<file path="src/rtl/seven_seg_scan_driver.sv">
// rtl/seven_seg_scan_driver.sv - multiplexed seven-segment scan driver with hex decode and leading-zero blanking
//
// Ports:
//   clk        system clock, all state on rising edge
//   rst_n      asynchronous active-low reset (display dark while low)
//   digits_in  hex nibbles, nibble i = bits [4i+3:4i], digit 0 rightmost
//   load       capture strobe for digits_in (and dp_in when built)
//   blank_lz   1 = suppress leading zeros
//   dp_in      decimal points, 1 = lit (SEVEN_SEG_DP_EN builds only)
//   dp         decimal point, active-low, registered with seg (SEVEN_SEG_DP_EN builds only)
//   seg[0:6]   segments a..g, seg[0]=a, active-low
//   an         digit enables, active-low, one-hot-low
//
// Optional feature macro: SEVEN_SEG_DP_EN (decimal-point support).

module seven_seg_scan_driver #(
    parameter int NUM_DIGITS = 4,
    parameter int SCAN_DIV   = 50000
) (
    input  logic                      clk,
    input  logic                      rst_n,
    input  logic [4*NUM_DIGITS-1:0]   digits_in,
    input  logic                      load,
    input  logic                      blank_lz,
`ifdef SEVEN_SEG_DP_EN
    input  logic [NUM_DIGITS-1:0]     dp_in,
    output logic                      dp,
`endif
    output logic [0:6]                seg,
    output logic [NUM_DIGITS-1:0]     an
);

    localparam int IW = $clog2(NUM_DIGITS);
    localparam int PW = $clog2(SCAN_DIV);
    localparam logic [IW-1:0] LAST_IDX   = IW'(NUM_DIGITS - 1);
    localparam logic [PW-1:0] LAST_PRESC = PW'(SCAN_DIV - 1);

    logic [4*NUM_DIGITS-1:0] shadow;
    logic [PW-1:0]           presc;
    logic [IW-1:0]           idx;
    logic                    tick;

    logic [3:0]              cur_nib;
    logic                    upper_nz;
    logic                    blank;
    logic [0:6]              seg_next;
    logic [NUM_DIGITS-1:0]   an_next;

`ifdef SEVEN_SEG_DP_EN
    logic [NUM_DIGITS-1:0]   dp_shadow;
`endif

    // Segment patterns listed a..g left to right, matching seg[0:6].
    function automatic logic [0:6] hex7(input logic [3:0] n);
        case (n)
            4'h0:    hex7 = 7'b0000001;
            4'h1:    hex7 = 7'b1001111;
            4'h2:    hex7 = 7'b0010010;
            4'h3:    hex7 = 7'b0000110;
            4'h4:    hex7 = 7'b1001100;
            4'h5:    hex7 = 7'b0100100;
            4'h6:    hex7 = 7'b0100000;
            4'h7:    hex7 = 7'b0001111;
            4'h8:    hex7 = 7'b0000000;
            4'h9:    hex7 = 7'b0000100;
            4'hA:    hex7 = 7'b0001000;
            4'hB:    hex7 = 7'b1100000;
            4'hC:    hex7 = 7'b0110001;
            4'hD:    hex7 = 7'b1000010;
            4'hE:    hex7 = 7'b0110000;
            default: hex7 = 7'b0111000;
        endcase
    endfunction

    assign tick = (presc == LAST_PRESC);

    // Everything feeding the output registers is derived from the shadow
    // copy in one go, so a load landing on a tick edge can only affect the
    // following digit, never half of the current one.
    always_comb begin
        cur_nib  = shadow[{idx, 2'b00} +: 4];
        upper_nz = 1'b0;
        for (int j = 0; j < NUM_DIGITS; j++) begin
            if (j >= int'(idx) && shadow[4*j +: 4] != 4'h0) begin
                upper_nz = 1'b1;
            end
        end
        // Digit 0 is never blanked so an all-zero value still reads "0".
        blank = blank_lz && (idx != '0) && !upper_nz;
`ifdef SEVEN_SEG_DP_EN
        if (dp_shadow[idx]) begin
            blank = 1'b0;
        end
`endif
        seg_next = blank ? 7'b1111111 : hex7(cur_nib);
        for (int j = 0; j < NUM_DIGITS; j++) begin
            an_next[j] = (idx != IW'(j));
        end
    end

    // Outputs latch the current index on the tick while the index moves on,
    // so the first tick after reset lights digit 0.
    always_ff @(posedge clk or negedge rst_n) begin
        if (!rst_n) begin
            shadow <= '0;
            presc  <= '0;
            idx    <= '0;
            an     <= '1;
            seg    <= 7'b1111111;
        end else begin
            if (load) begin
                shadow <= digits_in;
            end
            presc <= tick ? '0 : presc + 1'b1;
            if (tick) begin
                an  <= an_next;
                seg <= seg_next;
                idx <= (idx == LAST_IDX) ? '0 : idx + 1'b1;
            end
        end
    end

`ifdef SEVEN_SEG_DP_EN
    always_ff @(posedge clk or negedge rst_n) begin
        if (!rst_n) begin
            dp_shadow <= '0;
            dp        <= 1'b1;
        end else begin
            if (load) begin
                dp_shadow <= dp_in;
            end
            if (tick) begin
                dp <= ~dp_shadow[idx];
            end
        end
    end
`endif

endmodule

</file>
<file path="config.mk">
export PLATFORM = ihp-sg13g2
export DESIGN_NAME = seven_seg_scan_driver
export DESIGN_NICKNAME = d
export VERILOG_FILES = /design/src/rtl/seven_seg_scan_driver.sv
export SDC_FILE = /design/constraint.sdc
export NUM_CORES = 1
export LEC_CHECK = 0
export ABC_AREA = 1
export BUFFER_PORTS_ARGS = -buffer_cell sg13g2_buf_2
export CORE_MARGIN = 22
export CORE_UTILIZATION = 61
export CTS_CLUSTER_SIZE = 8
export DETAILED_ROUTE_END_ITERATION = 16
export GPL_ROUTABILITY_DRIVEN = 0
export PLACE_DENSITY = 0.87
export SLEW_MARGIN = 20
export SYNTH_ARGS = -nofsm -noshare
export SYNTH_HDL_FRONTEND = slang
export SYNTH_SLANG_ARGS = --single-unit
</file>
<file path="constraint.sdc">
create_clock -name clk -period 2.9 [get_ports clk]
set_input_delay 0.435 -clock clk [delete_from_list [all_inputs] [get_ports clk]]
set_output_delay 0.435 -clock clk [all_outputs]
set_load 0.01 [all_outputs]
</file>
==> impl_metrics.py, run 1 <==
metrics = {
    "worst_setup_path": {
        "path_class": "flip-flop to flip-flop",
        "required_ns": 3.01,
        "setup.worst_path.end_class": "flip-flop",
        "worst_setup_path_start_kind": "flip-flop",
        "worstPathMaxFanout": 5,
        "crit_arrival_ns": 1.74,
    },
    "route": {
        "drtIter0Drc": 77,
        "detail-route-antenna-nets": 0,
        "wl_per_cell_um": 19.63,
        "drt-metal2-wl_mm": 2.968,
        "via_per_inst": 5.585,
        "dr_wl_metal3_mm": 2.597,
        "num_vias": 1614,
        "dr.pass1.iters": 4,
        "drc": 0,
        "routed_wl_mm": 5.674,
        "metal4WireLength_um": 108,
    },
    "global_routing": {
        "antenna_found_initial": 0,
        "grt_pass1_wl_mm": 9.388,
        "track_usage_pct": 5.472,
        "grt_pass1_vias": 1642,
        "grt_max_degree": 9,
        "grt_overflow": 0,
    },
    "die": {
        "die_x_um": 123.6,
        "placementRows": 20,
        "ioPinCount": 31,
        "die_h_um": 123.6,
        "fp.dieArea_um2": 15270,
        "core_area_um2": 5988,
        "n_tap_cell": 0,
        "initial_core_util_pct": 64.48,
    },
    "yosys": {
        "synth_cells": 239,
        "synth_nets": 259,
        "avgSynthCellArea_um2": 16.15,
        "synth_area_um2": 3861,
        "seq_area_frac_synth_pct": 57.10,
        "ys.warnings.count": 1,
        "synth.distinct_cells": 24,
        "ys_seq_elements": 45,
    },
    "finish": {
        "n_antenna_cell": 0,
        "final_common_cell": "dfrbpq_1",
        "layout_common_cells": "dfrbpq_1 (45), inv_1 (43), nand2_1 (33), o21ai_1 (32), buf_2 (30)",
        "fin_nets": 308,
        "instances_no_fill": 289,
        "syn2layout_area_growth_pct": 12.36,
        "final_layout_size_suffix_gt1_share_pct": 15.92,
    },
    "clock_tree": {
        "tritoncts": "built",
        "path_clk_slew_ns": 0.05,
        "insertion_delay_ns": 0.23,
        "clock_path_buffers": 2,
        "cts_resized": 0,
        "cts-htree-levels": 3,
        "cts_made_buffers": 9,
        "cts-root-buf": "buf_4",
        "cts.sinks": 45,
        "post-cts-setup-buffers": 0,
        "cts.hold.buffers_added": 0,
    },
    "sta": {
        "setup_violations": 0,
        "fin_skew_ns": 0.004561,
        "fin_crit_sh_pct": 55.94,
        "fmax_mhz": 616.4,
        "tightestPinTransition_ns": 0.3096,
        "hold_viol_final": 0,
        "tns_ns": 0,
        "hold_slack_ns": 0.2801,
        "drv_fanout": 0,
        "rsz0062_at_grt": "false",
        "finalMaxSlewViolations": 0,
        "slew_headroom_pct": 87.65,
        "period_needed_ns": 1.622,
    },
    "hold_path": {
        "min_path_type": "flip-flop to flip-flop",
    },
    "power_and_ir_drop": {
        "total_power_mw": 1.153,
        "peakVddDrop_uv": 3153,
        "p_leak_nw": 128.0,
        "power.density_nw_per_um2": 265.7,
    },
    "placement": {
        "dpl.hpwl_mm": 4.499,
        "portBuffers": 30,
        "placed_cells": 277,
    },
    "status": {
        "outcome": "finished clean",
    },
    "run": {
        "drv_cap": 0,
    },
}
## layout make-up
class	count	area (µm²)
inverters	40	217.7
repair buffers	43	366.5
clock inverters	3	16.33
multi-input cells	149	1403
flip-flops and latches	45	2205
clock buffers	9	130.6
fillers	263	1649
## power by group
| group | switching (mW) | internal [mW] |
|---|---|---|
| clock network | 0.131 | 0.117 |
| registers | 0.00648 | 0.838 |
| logic | 0.0358 | 0.0245 |
| total | 0.173 | 0.980 |
## cell usage after synthesis (all sizes together)
cell type	instances	area (µm²)
a21oi	5	45.36
a221oi	1	14.52
a22oi	2	21.70
and2	3	27.22
buf	5	36.29
dfrbpq	45	2204
inv	40	217.7
mux2	6	108.9
nand2	35	261.3
nand2b	3	32.66
nand3	9	81.65
nand3b	2	25.40
nand4	3	32.66
nor2	22	159.7
nor2b	6	58.06
nor3	12	130.6
nor4	1	10.89
o21ai	32	290.3
xnor2	4	58.06
xor2	3	43.55
## worst paths after layout
kind	cells past startpoint	slack, ns	startpoint	end
worst max register to register	9	1.28	presc[0]$_DFF_PN0_	presc[15]$_DFF_PN0_
min in group asynchronous	1	0.41	rst_n	an[0]$_DFFE_PN1P_
worst max-delay path	9	1.28	presc[0]$_DFF_PN0_	presc[15]$_DFF_PN0_
worst min-delay path	1	0.28	presc[0]$_DFF_PN0_	presc[0]$_DFF_PN0_
worst min register to register	1	0.28	presc[0]$_DFF_PN0_	presc[0]$_DFF_PN0_
max in group asynchronous	4	1.76	rst_n	shadow[0]$_DFFE_PN0P_
## kinds of logic (layout without fill, tap and decap cells)
group / Yosys count / in the layout / share of synthesized area, %
AOI/OAI and AO/OA: 40 / 40 / 9.632
xor gates and xnor gates: 7 / 7 / 2.632
buffers and inverters: 45 / 95 / 6.579
DFF: 45 / 45 / 57.10
muxes: 6 / 6 / 2.820
and+or+nand+nor: 96 / 96 / 21.24
## critical path: stages, from the launching register on
cell and delay (ns):
dfrbpq_1 0.21, nand2_2 0.09, nor3_2 0.15, nand4_1 0.25, nor3_2 0.19, nand3_1 0.23
nor3_2 0.18, nand2_2 0.09, nand2b_2 0.04, nor2b_2 0.09
## registers in the layout (all words and copies together), names as in the netlist
name	flops
seg	7
shadow	16
an	4
presc	16
idx	2
## metal layers
metal	track usage, %	part of all wire (%)
Metal5	0	0
Metal4	0.09138	1.9
Metal3	8.638	46
Metal2	13.80	52
## stage by stage
| stage | setup WS (ns) | util (%) | instance area, µm² |
|---|---|---|---|
| finish | 1.278 | 72.45 | 4338 |
| global route | 1.037 | 72.45 | 4338 |
| CTS | 1.282 | 72.45 | 4338 |
| detailed placement | 1.300 | 70.00 | 4191 |
| global placement | 1.369 | 70.00 | 4191 |
| floorplan | 1.487 | - | 3861 |
No activity file was read; power rests on OpenSTA's default activity.
==> inputs of run 2 (changes only) <==
Settings changed: ABC_AREA 1 to 0, CORE_UTILIZATION 61 to 57, PLACE_DENSITY 0.87 to 0.81.
Clock period 2.9 ns to 1.7 ns, I/O delays scaled along.
==> impl_metrics.py, run 2 <==
metrics = {
    "clock_tree": {
        "insertion_delay_ns": 0.22,
        "cts.hold.buffers_added": 0,
        "cts_made_buffers": 9,
        "cts.sinks": 45,
        "cts_resized": 0,
        "cts-htree-levels": 3,
        "clock_path_buffers": 2,
        "path_clk_slew_ns": 0.04,
        "post-cts-setup-buffers": 0,
        "cts-root-buf": "buf_4",
        "tritoncts": "built",
    },
    "worst_setup_path": {
        "critPathBufInv": 2,
        "reg2reg_depth": 7,
        "path_class": "flip-flop to flip-flop",
        "critical_path.max_stage_delay_ns": 0.27,
        "worstPathMaxFanout": 8,
        "required_ns": 1.81,
        "r2r_start": "presc[12]$_DFF_PN0_",
        "worst_setup_path_start_kind": "flip-flop",
        "r2r-end": "presc[6]$_DFF_PN0_",
        "r2r_slack_ns": 0.35,
        "crit_slowest_cell": "nand3_1",
        "crit_arrival_ns": 1.47,
        "path_delay_family": "simple AND/OR/NAND/NOR gates",
        "path_cells": "nor2_1 -> nand3_1 -> nor4_1 -> nand3_1 -> buf_1 -> buf_1 -> and2_1",
        "setup.worst_path.end_class": "flip-flop",
    },
    "sta": {
        "finalMaxSlewViolations": 0,
        "hold_viol_final": 0,
        "drv_fanout": 0,
        "hold_slack_ns": 0.2174,
        "period_needed_ns": 1.353,
        "fmax_mhz": 739.2,
        "rsz0062_at_grt": "false",
        "fin_skew_ns": 0.002764,
        "tns_ns": 0,
        "setup_violations": 0,
        "fin_crit_sh_pct": 79.58,
        "tightestPinTransition_ns": 0.2432,
        "slew_headroom_pct": 90.30,
    },
    "finish": {
        "fin_nets": 265,
        "nFillCells": 313,
        "layout_common_cells": "dfrbpq_1 (45), buf_2 (31), inv_1 (20), mux2_1 (20), nand2_1 (19)",
        "n_antenna_cell": 0,
        "reg_top3": "presc: 16 flops, shadow: 16 flops, seg: 7 flops",
        "final_common_cell": "dfrbpq_1",
        "final_layout_size_suffix_gt1_share_pct": 17.48,
        "syn2layout_area_growth_pct": 11.70,
        "final_util_pct": 66.86,
    },
    "route": {
        "drtIter0Drc": 159,
        "dr.pass1.iters": 4,
        "wl_per_cell_um": 24.09,
        "metal4WireLength_um": 91,
        "detail-route-antenna-nets": 0,
        "drc": 0,
        "drt-metal2-wl_mm": 3.044,
        "routed_wl_mm": 5.925,
        "dr_wl_metal3_mm": 2.789,
        "via_per_inst": 6.150,
        "num_vias": 1513,
    },
    "yosys": {
        "ys_seq_elements": 45,
        "synth_nets": 216,
        "avgSynthCellArea_um2": 20.01,
        "synth_cells": 196,
        "synth_area_um2": 3923,
        "synthTopCellsByArea": "dfrbpq_1 (56%), mux2_1 (9.3%), xnor2_1 (4.8%)",
        "yosysTopAreaCellShare_pct": 56.20,
        "synth_top_area_cell": "dfrbpq_1",
        "post-synth-top-count-cell": "dfrbpq_1",
        "ys.flop_type": "dfrbpq_1",
        "seq_area_frac_synth_pct": 56.20,
        "synth_common_cells": "dfrbpq_1 (45), mux2_1 (20), nand2_1 (19), inv_1 (17)",
        "synth.distinct_cells": 28,
        "ys.warnings.count": 1,
    },
    "global_routing": {
        "grt_overflow": 0,
        "track_usage_pct": 5.461,
        "grt_max_degree": 9,
        "antenna_found_initial": 0,
        "grt_pass1_vias": 1607,
        "grt_pass1_wl_mm": 9.828,
    },
    "power_and_ir_drop": {
        "power.density_nw_per_um2": 455.4,
        "peakVddDrop_uv": 5682,
        "p_leak_nw": 160.5,
    },
    "placement": {
        "portBuffers": 30,
        "dpl.hpwl_mm": 4.683,
    },
    "hold_path": {
        "whs_path_depth": 2,
        "min_path_type": "primary input to flip-flop",
        "holdCritStartpoint": "digits_in[5]",
        "hold_end": "shadow[5]$_DFFE_PN0P_",
    },
    "die": {
        "die_x_um": 127.0,
        "initial_core_util_pct": 59.86,
        "core_area_um2": 6554,
        "placementRows": 21,
        "n_tap_cell": 0,
        "fp.dieArea_um2": 16120,
        "die_h_um": 127.0,
        "ioPinCount": 31,
    },
    "status": {
        "outcome": "finished clean",
    },
    "run": {
        "drv_cap": 0,
    },
}
[run 2: cell types whose count changed in the layout (fill, tap and decap cells not counted), moves of 5 or more]
cell | before | now
xnor2_1 | 4 | 13
o21ai_1 | 32 | 13
mux2_1 | 6 | 20
nand2_1 | 33 | 19
nor4_1 | 1 | 6
inv_1 | 43 | 20
nor3_1 | 9 | 2
nor2_1 | 22 | 6
[run 2: metal layers]
layer   vias to the layer above  share of wire [%]  track usage (%)
Metal5                        -                  0                0
Metal4                        0                1.5                0
Metal3                       30                 47            8.866
Metal2                      674                 51            13.56
Metal1                      809                  -                -
[run 2: per-stage QoR]
| step | cells | worst slack [ns] | instance area (µm²) | total power [mW] |
|---|---|---|---|---|
| 4_1_cts | 246 | 0.3605 | 4382 | 2.007 |
| 5_1_grt | 246 | 0.2220 | 4382 | 2.064 |
| 3_5_place_dp | 234 | 0.3790 | 4235 | 1.591 |
| 6_report | 246 | 0.3472 | 4382 | 1.995 |
| 2_1_floorplan | 196 | 0.5108 | 3923 | 1.540 |
| 3_3_place_gp | 234 | 0.4087 | 4235 | 1.587 |
[run 2: worst max-delay path by stage]
stage          slack (ns)  cells after the start           startpoint             endpoint
2_1_floorplan        0.51                      6   presc[0]$_DFF_PN0_  presc[14]$_DFF_PN0_
3_3_place_gp         0.41                      6   presc[0]$_DFF_PN0_  presc[15]$_DFF_PN0_
3_5_place_dp         0.38                      7  presc[12]$_DFF_PN0_   presc[6]$_DFF_PN0_
4_1_cts              0.36                      7  presc[12]$_DFF_PN0_   presc[6]$_DFF_PN0_
5_1_grt              0.22                      6   presc[0]$_DFF_PN0_   presc[6]$_DFF_PN0_
6_report             0.35                      7  presc[12]$_DFF_PN0_   presc[6]$_DFF_PN0_
[run 2: cell type report]
class                           count  area (µm²)  share of cell area, %
Sequential cell                    45        2205                  50.31
Inverter                           18       99.79                  2.277
Clock inverter                      3       16.33                 0.3727
Multi-Input combinational cell    124        1533                  34.99
Clock buffer                        9       130.6                  2.981
Timing Repair Buffer               47       397.4                  9.068
[run 2: cells by family after synthesis]
| kind of cell | share of synthesized area, % |
|---|---|
| buffers and inverters | 4.718 |
| multiplexers | 13.14 |
| AO/OA/AOI/OAI | 5.688 |
| XOR/XNOR | 6.291 |
| flip-flops | 56.20 |
| AND/OR/NAND/NOR | 13.97 |
[run 2: report_power, final]
part           total (mW)  internal [mW]  switching [mW]
combinational       0.126         0.0635          0.0619
clock               0.420          0.200           0.220
sequential           1.45           1.43          0.0187
total                2.00           1.69           0.301
[run 2: worst register-to-register path: stages, from the launching register on]
cell and delay (ns):
dfrbpq_1 0.22, nor2_1 0.08, nand3_1 0.09, nor4_1 0.18, nand3_1 0.27, buf_1 0.19
buf_1 0.13, and2_1 0.09
